### config.mk
export PLATFORM = ihp-sg13g2
export DESIGN_NAME = als_avg_filter
export DESIGN_NICKNAME = d
export VERILOG_FILES = /design/src/rtl/als_avg_filter.sv
export SDC_FILE = /design/constraint.sdc
export NUM_CORES = 1
export LEC_CHECK = 0
export BUFFER_PORTS_ARGS = -buffer_cell sg13g2_buf_2
export CORE_MARGIN = 20
export CORE_UTILIZATION = 50
export CTS_CLUSTER_SIZE = 5
export DETAILED_ROUTE_END_ITERATION = 6
export GPL_TIMING_DRIVEN = 0
export PLACE_DENSITY = 0.79
export SLEW_MARGIN = 0
export SYNTH_ARGS = -nofsm -noshare
export SYNTH_HDL_FRONTEND = slang
export SYNTH_SLANG_ARGS = --single-unit
### constraint.sdc
create_clock -name clk_i -period 2.3 [get_ports clk_i]
set_input_delay 0.575 -clock clk_i [delete_from_list [all_inputs] [get_ports clk_i]]
set_output_delay 0.575 -clock clk_i [all_outputs]
set_load 0.02 [all_outputs]
### src/rtl/als_avg_filter.sv
// Moving-average smoother for ALS samples: an N-entry ring buffer plus a running sum.
// Define ALS_FILT_DEADBAND_EN to suppress output strobes for changes of DEADBAND or less.
module als_avg_filter #(
  parameter int WIDTH      = 8,
  parameter int DEPTH_LOG2 = 2,
  parameter int DEADBAND   = 2
) (
  input  logic             clk_i,
  input  logic             rst_i,
  input  logic             flush_i,
  input  logic             valid_i,
  input  logic [WIDTH-1:0] value_i,
  output logic             valid_o,
  output logic [WIDTH-1:0] value_o,
  output logic             seeded_o
);

  localparam int N    = 1 << DEPTH_LOG2;
  localparam int ACCW = WIDTH + DEPTH_LOG2;

  if (DEPTH_LOG2 < 1 || DEPTH_LOG2 > 4 || DEADBAND < 0) begin : g_param_check
    $error("als_avg_filter: DEPTH_LOG2 must be 1..4 and DEADBAND non-negative");
  end

  // Strobe semantics: valid_i marks value_i for exactly one cycle and there is no
  // back-pressure. valid_o pulses for one cycle one clock later, and value_o holds
  // its value until the next pulse.

  typedef enum logic {EMPTY = 1'b0, RUN = 1'b1} state_t;

  // Reset asserts at once but releases only on the second clk_i edge.
  logic [1:0] rst_sync_q;
  logic       rst_n;

  always_ff @(posedge clk_i or negedge rst_i) begin
    if (!rst_i) rst_sync_q <= 2'b00;
    else        rst_sync_q <= {rst_sync_q[0], 1'b1};
  end

  assign rst_n = rst_sync_q[1];

  state_t                state_q, state_d;
  logic [WIDTH-1:0]      ring_q [N];
  logic [WIDTH-1:0]      ring_d [N];
  logic [ACCW-1:0]       acc_q, acc_d;
  logic [DEPTH_LOG2-1:0] ptr_q, ptr_d;
  logic [WIDTH-1:0]      value_q, value_d;
  logic                  valid_q, valid_d;

  logic [ACCW-1:0]       acc_sum;
  logic [WIDTH-1:0]      avg_next;
  logic                  seed;
  logic                  strobe_run;

  // The oldest entry is always part of acc_q, so this cannot underflow.
  assign acc_sum  = acc_q + ACCW'(value_i) - ACCW'(ring_q[ptr_q]);
  assign avg_next = acc_sum[ACCW-1:DEPTH_LOG2];
  assign seed     = valid_i && (flush_i || (state_q == EMPTY));

`ifdef ALS_FILT_DEADBAND_EN
  logic [WIDTH-1:0]        last_q, last_d;
  logic signed [WIDTH:0]   diff;
  logic signed [WIDTH:0]   mag;

  assign diff       = $signed({1'b0, avg_next}) - $signed({1'b0, last_q});
  assign mag        = diff[WIDTH] ? -diff : diff;
  assign strobe_run = mag > $signed((WIDTH+1)'(DEADBAND));
`else
  assign strobe_run = 1'b1;
`endif

  always_comb begin
    state_d = state_q;
    ring_d  = ring_q;
    acc_d   = acc_q;
    ptr_d   = ptr_q;
    value_d = value_q;
    valid_d = 1'b0;
`ifdef ALS_FILT_DEADBAND_EN
    last_d  = last_q;
`endif
    if (seed) begin
      // A seed fills the whole window so the first average equals the sample.
      for (int i = 0; i < N; i++) ring_d[i] = value_i;
      acc_d   = ACCW'(value_i) << DEPTH_LOG2;
      ptr_d   = '0;
      value_d = value_i;
      valid_d = 1'b1;
      state_d = RUN;
`ifdef ALS_FILT_DEADBAND_EN
      last_d  = value_i;
`endif
    end else if (flush_i) begin
      state_d = EMPTY;
    end else if (valid_i) begin
      ring_d[ptr_q] = value_i;
      acc_d         = acc_sum;
      ptr_d         = ptr_q + DEPTH_LOG2'(1);
      if (strobe_run) begin
        value_d = avg_next;
        valid_d = 1'b1;
`ifdef ALS_FILT_DEADBAND_EN
        last_d  = avg_next;
`endif
      end
    end
  end

  always_ff @(posedge clk_i or negedge rst_n) begin
    if (!rst_n) begin
      state_q <= EMPTY;
      for (int i = 0; i < N; i++) ring_q[i] <= '0;
      acc_q   <= '0;
      ptr_q   <= '0;
      value_q <= '0;
      valid_q <= 1'b0;
`ifdef ALS_FILT_DEADBAND_EN
      last_q  <= '0;
`endif
    end else begin
      state_q <= state_d;
      ring_q  <= ring_d;
      acc_q   <= acc_d;
      ptr_q   <= ptr_d;
      value_q <= value_d;
      valid_q <= valid_d;
`ifdef ALS_FILT_DEADBAND_EN
      last_q  <= last_d;
`endif
    end
  end

  assign valid_o  = valid_q;
  assign value_o  = value_q;
  assign seeded_o = (state_q == RUN);

endmodule
### After elaboration in Yosys (flattened, before gate mapping)

Index checks and enable logic that the tools add are counted.
Widths: inputs -> output; s select.

* register bits after elaboration: 56
* input port bits: 12
* output and inout bits: 10
* word-level logic and storage cells: 47

* add/subtract/negate cells: 3
* order comparisons: 2
* equality and inequality tests: 1
* muxes and demuxes: 23
* bitwise logic cells: 2
* reduce and logical (&&, ||, !) cells: 6

Operator list (count)
* $mux 32: 3
* $mux 8: 6
* $bwmux 32: 1
* $mux 10: 3
* $bmux 8 s2: 1
* $demux 8 s2: 1
* $add 10x8->10: 1
* $sub 10x8->10: 1
* $mux 2: 3
* $mux 1: 5
* $reduce_bool 2->1: 2
* $ge 3x3->1 const B: 1
* $lt 3x1->1 const B: 1
* $not 2->3: 1
* $add 2x1->2 const B: 1
* $logic_and 1x1->1: 2
* $ne 2x1->1 const B: 1
* $reduce_and 2->1: 1
* $logic_or 1x1->1: 1
* $not 1->1: 1

### Logic depth before layout (Yosys ltp)

Gate-level depths: netlist of run 1.

* depth in word-level cells: 9
* depth in mapped cells: 14
* depth with buffers taken out: 11

### Least setup slack after synthesis of run 1

Ideal clock, no wire load.

* path kind: input-to-reg
* start: in value_i[1]
* end: reg acc_q[8]
* setup time: 127 ps
* arrival: 2183 ps
* data required time: 2173 ps
* slack: -11 ps
* cell stages on the path: 13
* path buffers: 2
* path through: buf_1 -> xor2_1 -> xnor2_1 -> o21ai_1 -> and2_1 -> or4_1 -> a22oi_1 -> o21ai_1 -> buf_4 -> o21ai_1 -> nand4_1 -> o21ai_1 -> nand3b_1

* longest elaborated chain between the ends: 5

Ends and longest elaborated chain
* from (decl): line 12 `input logic [WIDTH-1:0] value_i,`
* $add 10x8->10: line 56 `assign acc_sum = acc_q + ACCW'(value_i) - ACCW'(ring_q[ptr_q]);`
* $sub 10x8->10: line 56
* $mux 10: line 95 `end else if (valid_i) begin`
* $mux 10: line 93 `end else if (flush_i) begin`
* $mux 10: line 82 `if (seed) begin`
* to (signal assigned): line 113 `acc_q <= '0;`
* to (signal assigned): line 123 `acc_q <= acc_d;`
* to (decl): line 45 `logic [ACCW-1:0] acc_q, acc_d;`

No other way between the ends. The select of a mux whose other input is x is not followed.
A chain may end at the register's enable or synchronous reset.

### Worst setup path after layout of run 1

* start: reg ptr_q[0]
* end: reg acc_q[7]

* longest elaborated chain between the ends: 8

Ends and longest elaborated chain
* from (decl): line 46 `logic [DEPTH_LOG2-1:0] ptr_q, ptr_d;`
* from (signal assigned): line 124 `ptr_q <= ptr_d;`
* $not 2->3 (not written as such): line 56
* $bmux 8 s2: line 56
* $mux 8 (not written as such) (2 in a row): line 56
* $sub 10x8->10: line 56
* $mux 10: line 95
* $mux 10: line 93
* $mux 10: line 82

No other way between the ends. The select of a mux whose other input is x is not followed.

==> results of run 1 <==
## cells in the mapped netlist, types with 3 or more instances
library cell | number | area share [%]
nand3_1 | 14 | 2.2
nand2b_1 | 13 | 2.0
o21ai_1 | 25 | 3.9
xnor2_1 | 22 | 5.5
or4_1 | 3 | 0.76
dfrbpq_1 | 48 | 41
nand2_1 | 25 | 3.1
a21o_1 | 4 | 0.88
and3_1 | 3 | 0.66
buf_1 | 27 | 3.4
mux2_1 | 38 | 12
inv_1 | 7 | 0.66
a221oi_1 | 6 | 1.5
a22oi_1 | 7 | 1.3
or2_1 | 3 | 0.47
nor2b_1 | 7 | 1.1
or3_1 | 6 | 1.3
a21oi_2 | 3 | 0.76
xor2_1 | 3 | 0.76
nor2_1 | 24 | 3.0
a21oi_1 | 18 | 2.8
and2_1 | 5 | 0.79
mux4_1 | 7 | 4.6
nor3_1 | 11 | 1.7
nand4_1 | 3 | 0.57
## timing repair
item	CTS	global route
gates resized for setup	16	28
setup buffers	48	18
cloned	0	0
endpoints found under the setup margin	4	6
pin swaps	16	20
## layout make-up
| type | count | area (sq um) |
|---|---|---|
| timing repair buffer | 100 | 925 |
| tie | 1 | 7.26 |
| inverter | 7 | 38.1 |
| fill | 544 | 4010 |
| multi-input combinational | 255 | 3120 |
| sequential | 48 | 2350 |
| buffer | 31 | 343 |
| clock buffer | 9 | 131 |
## through the flow
stage	setup WS [ps]	hold slack (ps)	power [mW]	utilization, %
final	-121	205	3.20	63.3
after global routing	-208	219	3.39	63.3
after CTS	-0.860	207	3.08	61.4
after detailed placement	-546	195	2.58	56.1
after global placement	-215	186	2.49	54.3
after floorplan	51.5	184	2.28	-
## state kept, by name, indices dropped and copies added, names as in the netlist
register    cells
ptr_q           2
acc_q          10
valid_o         1
rst_sync_q      2
seeded_o        1
ring_q         32
## layer usage
| metal | vias up | wire length (um) | GRT usage (%) |
|---|---|---|---|
| Metal4 | 0 | 663 | 0.535 |
| Metal1 | 1468 | - | - |
| Metal2 | 1322 | 6590 | 20.7 |
| Metal3 | 116 | 4430 | 9.76 |
| Metal5 | - | 0 | 0 |
## worst min-delay path by stage
stage	cells past startpoint	end
global route	0	rst_sync_q[1]
finish	0	rst_sync_q[1]
global placement	0	rst_sync_q[1]
floorplan	0	rst_sync_q[1]
detailed placement	0	rst_sync_q[1]
CTS	0	rst_sync_q[1]
## critical path, stage by stage (launching register included)
cell,delay [ps]
dfrbpq_2,210
buf_16,80
mux4_1,260
buf_1,90
xnor2_1,120
buf_2,120
mux2_1,160
a221oi_1,110
or4_1,160
buf_2,100
a221oi_1,110
or4_1,290
nor3_1,180
xnor2_1,130
o21ai_1,80
mux2_1,120
## cell families (layout without fill, tap and decap cells)
| group | after synthesis | after routing | share of synthesized area, % |
|---|---|---|---|
| AND/OR/NAND/NOR | 122 | 122 | 19.0 |
| flip-flops | 48 | 48 | 40.8 |
| multiplexers | 45 | 45 | 16.6 |
| buffers and inverters | 38 | 147 | 5.92 |
| AO/OA/AOI/OAI | 63 | 63 | 11.2 |
| XOR/XNOR | 25 | 25 | 6.30 |
| other | 1 | 1 | 0.126 |
## where the power goes
group / switching, mW / total, mW / internal [mW]
Combinational: 0.771 / 1.50 / 0.729
Sequential: 0.0753 / 1.38 / 1.30
Clock: 0.176 / 0.320 / 0.144
Total: 1.02 / 3.20 / 2.18
==> results.toml, run 1 <==
[status]
outcome = "finished with violations"
failed_checks = "negative setup slack"

[timing]
tns_ps = -244
clock.fmax_ghz = 0.413
hold_viol_final = 0
rsz0062_at_grt = "yes"
skew_ps = 6.23
worstMarginPinSlew_ps = 309
post-route-period-util_pct = 105
finalSetupViolCount = 3
fin_crit_ps = 2420
fanout_violations = 0
finalWorstSetupSlack_ps = -121
slew_viol_final = 0
slew_headroom_pct = 87.7

[placement]
place_congestion = 0.469
placed_area_sq_um = 6130
numPortBuffers = 19
place_inst = 388
dp_hpwl_um = 8120

[yosys]
synth-seq-cells = 48
syn_nets = 354
syn_avg_cell_area_sq_um = 16.8
synthDistinctLibCells = 33
ys_seq_area_share_pct = 40.8
synthesis.area_sq_um = 5760
syn_inst = 342
yosysWarnings = 1
ys.flop_type = "dfrbpq_1"

[global_route]
grt_pass1_vias = 2878
antenna_found_initial = 0
grt_pass1_wl_um = 18100
grtUsageTotal_pct = 7.38
grt_max_degree = 9
grt-ovfl-total = 0

[critical_path]
critPathLaunchType = "flop"
crit_type = "flop to flop"
critPathLaunch = "ptr_q[0]"
worstPathArrival_ps = 2540
r2r_slack_ps = -120
worst_setup_path_end_kind = "flop"
critPathCapture = "acc_q[7]"
crit_path_max_fanout = 6
ff2ff_path_depth = 15
r2r-end = "acc_q[7]"
required_ps = 2420
r2r-start = "ptr_q[0]"

[cts]
clkSinkCount = 48
cts_tree = "done"
htreeDepth = 3
numCtsBuffers = 9
cts_buffer_depth = 2
path_clk_slew_ps = 50
clk_latency_ps = 230
hold_buffers = 0
cts_root_buffer = "buf_4"

[routing]
drt_wl_total_um = 11700
antenna_left = 0
wl_per_cell_um = 25.9
avgViaCountPerCell = 6.44
vias = 2906
drt_iter0_drc = 212
drc = 0
dr.pass1.iters = 4

[finish]
diodes = 0
nNetsFinal = 465
final_cell_mix = "buf_1 (86), dfrbpq_1 (47), mux2_1 (38), buf_2 (32), o21ai_1 (25)"
syn_to_final_growth_pct = 20.0
fin_area_sq_um = 6920
final_common_cell = "buf_1"
final_cells = 451
drive_gt1_share_pct = 15.5

[floorplan]
row_count = 27
die-width_um = 147
start_util_pct = 52.7
die-area_sq_um = 21700
die_y_um = 147
ios = 22
taps = 0
core_area_sq_um = 10900

[job]
drv_cap = 0

[min_path]
worstHoldStart = "rst_sync_q[0]"
min_path_type = "flop to flop"

[power]
p_per_area_nw_per_um2 = 463
irDropWorstVdd_v = 0.00591
power_leakage_nw = 299
Note: power is estimated with default switching activity, not from simulation.
==> run 2, diff against run 1 <==
- CORE_ASPECT_RATIO: unset -> 0.8
- SKIP_CTS_REPAIR_TIMING: unset -> 1
==> results.toml, run 2 (same netlist as run 1, synthesis figures left out) <==
[critical_path]
required_ps = 2410
critPathLaunchType = "flop"
cp.buffers_inverters = 6
crit_type = "flop to flop"
r2r-end = "acc_q[9]"
critPathSlowestCell = "mux4_1"
crit_path_max_fanout = 8
critPathTopFamily = "simple AND/OR/NAND/NOR gates"
crit_cells = 17
worstPathCellList = "buf_8, buf_8, buf_8, mux4_1, xnor2_1, a22oi_1, o21ai_1, or4_1, buf_1, buf_1, a221oi_1, buf_1, nor4_2, mux2_1, nand2b_1, nor3_1, nand3b_1"
worstPathArrival_ps = 2550
slowest_delay_ps = 300
r2r_slack_ps = -140
r2r-start = "ptr_q[1]"
ff2ff_path_depth = 17
worst_setup_path_end_kind = "flop"

[timing]
skew_ps = 4.11
slew_headroom_pct = 88.3
fin_crit_ps = 2440
slew_viol_final = 0
worstMarginPinSlew_ps = 294
post-route-period-util_pct = 106
clock.fmax_ghz = 0.410
hold_viol_final = 0
finalSetupViolCount = 3
holdWs_ps = 199
rsz0062_at_grt = "yes"
finalWorstSetupSlack_ps = -139
fanout_violations = 0

[power]
report.power.total_mw = 3.09
p_int_mw = 2.11
p_per_area_nw_per_um2 = 468
swShare_pct = 31.8
p_clk_share_pct = 10.3
p_switching_mw = 0.982
power_leakage_nw = 303
power_frac_comb_pct = 45.1
seq_power_share_pct = 44.6
irDropWorstVdd_v = 0.00461

[cts]
cts_buffer_depth = 2
cts_root_buffer = "buf_4"
clk_latency_ps = 230
htreeDepth = 3
path_clk_slew_ps = 40
numCtsBuffers = 9
cts_tree = "done"
clkSinkCount = 48

[routing]
vias = 2785
avgViaCountPerCell = 6.54
drc = 0
wl_per_cell_um = 26.3
antenna_left = 0
dr.pass1.iters = 4
drt_wl_total_um = 11200
drt_iter0_drc = 195

[floorplan]
core_area_sq_um = 10800
die_y_um = 136
start_util_pct = 53.1
die-area_sq_um = 21800
die-width_um = 160
ios = 22
row_count = 24
taps = 0

[status]
failed_checks = "negative setup slack"
outcome = "finished with violations"

[global_route]
antenna_found_initial = 0
grt_max_degree = 9
grt_pass1_vias = 2651
grt-ovfl-total = 0
grtUsageTotal_pct = 6.54
grt_pass1_wl_um = 16600

[min_path]
worstHoldEndpoint = "rst_sync_q[1]"
worstHoldStart = "rst_sync_q[0]"
min_path_type = "flop to flop"
min_delay_path_depth = 0

[finish]
largest_register = "ring_q"
diodes = 0
fin_area_sq_um = 6610
largest_registers = "ring_q (32), acc_q (10)"
nNetsFinal = 440
final_cell_mix = "buf_1 (67), dfrbpq_1 (46), mux2_1 (38), buf_2 (29)"
fillCellCount = 571
drive_gt1_share_pct = 14.3
largest_register_ffs = 32
final_cells = 426
regArea_sq_um = 2360
final_common_cell = "buf_1"
multiInputGateArea_sq_um = 3100
syn_to_final_growth_pct = 14.6

[placement]
placed_area_sq_um = 6130
dp_hpwl_um = 8090
place_inst = 387
numPortBuffers = 19
place_congestion = 0.478

[job]
drv_cap = 0
[run 2: worst register-to-register path, delay by kind of cell, from the launching register on]
family | cells | stage delay (ps)
AND/OR/NAND/NOR | 5 | 590
buffers and inverters | 6 | 540
multiplexers | 2 | 450
AO/OA/AOI/OAI | 3 | 400
flip-flops | 1 | 190
XOR/XNOR | 1 | 140
[run 2: power groups by stage]
stage	combinational [mW]	clock, mW	sequential [mW]
3_3_place_gp	1.10	0	1.40
2_1_floorplan	0.906	0	1.38
5_1_grt	1.52	0.354	1.39
3_5_place_dp	1.18	0	1.39
6_report	1.40	0.318	1.38
4_1_cts	1.19	0.323	1.38
[run 2: per-stage QoR]
stage	TNS [ps]	setup slack [ps]	utilization (%)
floorplan	0	51.5	-
global placement	-675	-210	54.8
detailed placement	-2030	-563	56.5
CTS	-1420	-450	57.7
global route	-887	-288	60.9
finish	-406	-139	60.9
[run 2: area by class of cell]
class                      count  share of cell area, %
tie                            1                  0.110
buffer                        30                   4.50
timing repair buffer          76                   10.2
clock buffer                   9                   1.98
sequential                    48                   35.6
multi-input combinational    255                   47.0
inverter                       7                  0.577
[run 2: worst max-delay path by stage]
stage                     slack, ps  endpoint  startpoint
after floorplan                  50  acc_q[8]  value_i[1]
after global placement         -210  acc_q[8]  value_i[1]
after detailed placement       -560  acc_q[9]  value_i[1]
after CTS                      -450  acc_q[8]    ptr_q[1]
after global routing           -290  acc_q[8]    ptr_q[1]
final                          -140  acc_q[9]    ptr_q[1]
[run 2: routing by layer]
layer | GRT usage (%) | vias to the layer above | routed length, um
Metal3 | 10.5 | 84 | 4880
Metal5 | 0 | - | 0
Metal1 | - | 1413 | -
Metal4 | 0.0217 | 0 | 442
Metal2 | 16.4 | 1288 | 5870
==> run 3, diff against run 2 <==
- PLACE_DENSITY: 0.79 -> 0.76
- SETUP_SLACK_MARGIN: unset -> 0.5
- clock period: 2.3 -> 3.17 ns (I/O delays scaled with it)
==> results.toml, run 3 (same netlist as run 1, synthesis figures left out) <==
[routing]
dr.pass1.iters = 4
metal2_length_um = 5570
route.metal3.wl_um = 4790
drc = 0
wl_per_cell_um = 25.9
drt_wl_total_um = 10600
avgViaCountPerCell = 6.53
vias = 2685
antenna_left = 0
wl_metal4_um = 277
drt_iter0_drc = 167

[cts]
cts_root_buffer = "buf_4"
cts_buffer_depth = 2
clk_latency_ps = 230
path_clk_slew_ps = 50
htreeDepth = 3
numCtsBuffers = 9
clkSinkCount = 48
cts_tree = "done"

[floorplan]
die-area_sq_um = 21800
start_util_pct = 53.1
row_count = 24
die-width_um = 160
taps = 0
ios = 22
die_y_um = 136
core_area_sq_um = 10800

[min_path]
min_path_type = "flop to flop"
worstHoldStart = "rst_sync_q[0]"
worstHoldEndpoint = "rst_sync_q[1]"
min_delay_path_depth = 0

[finish]
final_common_cell = "buf_1"
largest_registers = "ring_q (32), acc_q (10)"
fillCellCount = 562
syn_to_final_growth_pct = 11.5
largest_register = "ring_q"
multiInputGateArea_sq_um = 3090
nNetsFinal = 425
final_cell_mix = "buf_1 (58), dfrbpq_1 (48), mux2_1 (38), buf_2 (27)"
final_util_pct = 59.3
diodes = 0
drive_gt1_share_pct = 12.4
regArea_sq_um = 2350
largest_register_ffs = 32

[timing]
slew_headroom_pct = 89.3
worstMarginPinSlew_ps = 269
fin_crit_ps = 2600
rsz0062_at_grt = "yes"
post-route-period-util_pct = 82.0
fanout_violations = 0
finalSetupViolCount = 0
hold_viol_final = 0
clock.fmax_ghz = 0.385
skew_ps = 4.87
tns_ps = 0
slew_viol_final = 0

[critical_path]
r2r-start = "ptr_q[0]"
crit_type = "input port to flop"
r2r_slack_ps = 730
required_ps = 3290
worst_setup_path_end_kind = "flop"
critPathLaunchType = "input port"
r2r-end = "acc_q[8]"
worstPathArrival_ps = 2720
crit_path_max_fanout = 8
ff2ff_path_depth = 15

[global_route]
antenna_found_initial = 0
grt_pass1_vias = 2644
grtUsageTotal_pct = 6.59
grt_max_degree = 9
grt_pass1_wl_um = 16400
grt-ovfl-total = 0

[power]
power_leakage_nw = 316
p_per_area_nw_per_um2 = 341
irDropWorstVdd_v = 0.00746

[placement]
numPortBuffers = 19
dp_hpwl_um = 8030
place_congestion = 0.480

[job]
drv_cap = 0

[status]
outcome = "finished, final reports clean"
==> run 3: cell types whose count changed in the layout (fill, tap and decap cells not counted), moves of 2 or more <==
cell and delta:
buf_2 -2, buf_1 -9, buf_4 -2, buf_8 -2
dfrbpq_1 +2, dfrbpq_2 -2
==> run 3: through the flow <==
stage | std cells | setup slack (ps) | hold WS, ps | total power, mW | cell area (sq um)
floorplan | 342 | 642 | 184 | 1.66 | 5760
global placement | 361 | 343 | 186 | 1.81 | 5930
detailed placement | 387 | 26.0 | 188 | 1.87 | 6120
CTS | 396 | 274 | 200 | 2.10 | 6250
global route | 411 | 450 | 210 | 2.31 | 6420
finish | 411 | 570 | 198 | 2.19 | 6420
==> run 3: worst max path at each step <==
stage,startpoint,end,cells after the start
detailed placement,value_i[1],acc_q[8],15
CTS,value_i[1],acc_q[8],15
global route,value_i[3],acc_q[8],14
global placement,value_i[1],acc_q[8],13
finish,value_i[1],acc_q[9],16
floorplan,value_i[1],acc_q[8],13
==> run 3: final cells by class <==
| cell class | instances | share of cell area [%] |
|---|---|---|
| multi-input combinational | 255 | 48.0 |
| timing repair buffer | 60 | 7.91 |
| inverter | 7 | 0.593 |
| clock buffer | 9 | 2.03 |
| sequential | 48 | 36.6 |
| buffer | 31 | 4.72 |
| tie | 1 | 0.113 |
==> run 3: critical path, stage by stage <==
cell,delay [ps]
buf_1,90
buf_8,100
xor2_1,110
xnor2_1,180
o21ai_1,90
buf_2,100
and2_1,70
or4_1,200
a22oi_1,160
buf_1,110
a21oi_2,40
buf_2,120
o21ai_1,110
nand4_1,200
nor3_1,140
nand3b_1,90
==> run 3: per-layer routing <==
metal / part of all wire [%] / track usage (%)
Metal2: 52 / 16.7
Metal3: 45 / 10.5
Metal4: 2.6 / 0
Metal5: 0 / 0
==> run 3: power by group <==
part           internal, mW  switching (mW)
registers             0.946          0.0542
clock network         0.104           0.126
logic                 0.446           0.512
total                  1.50           0.692
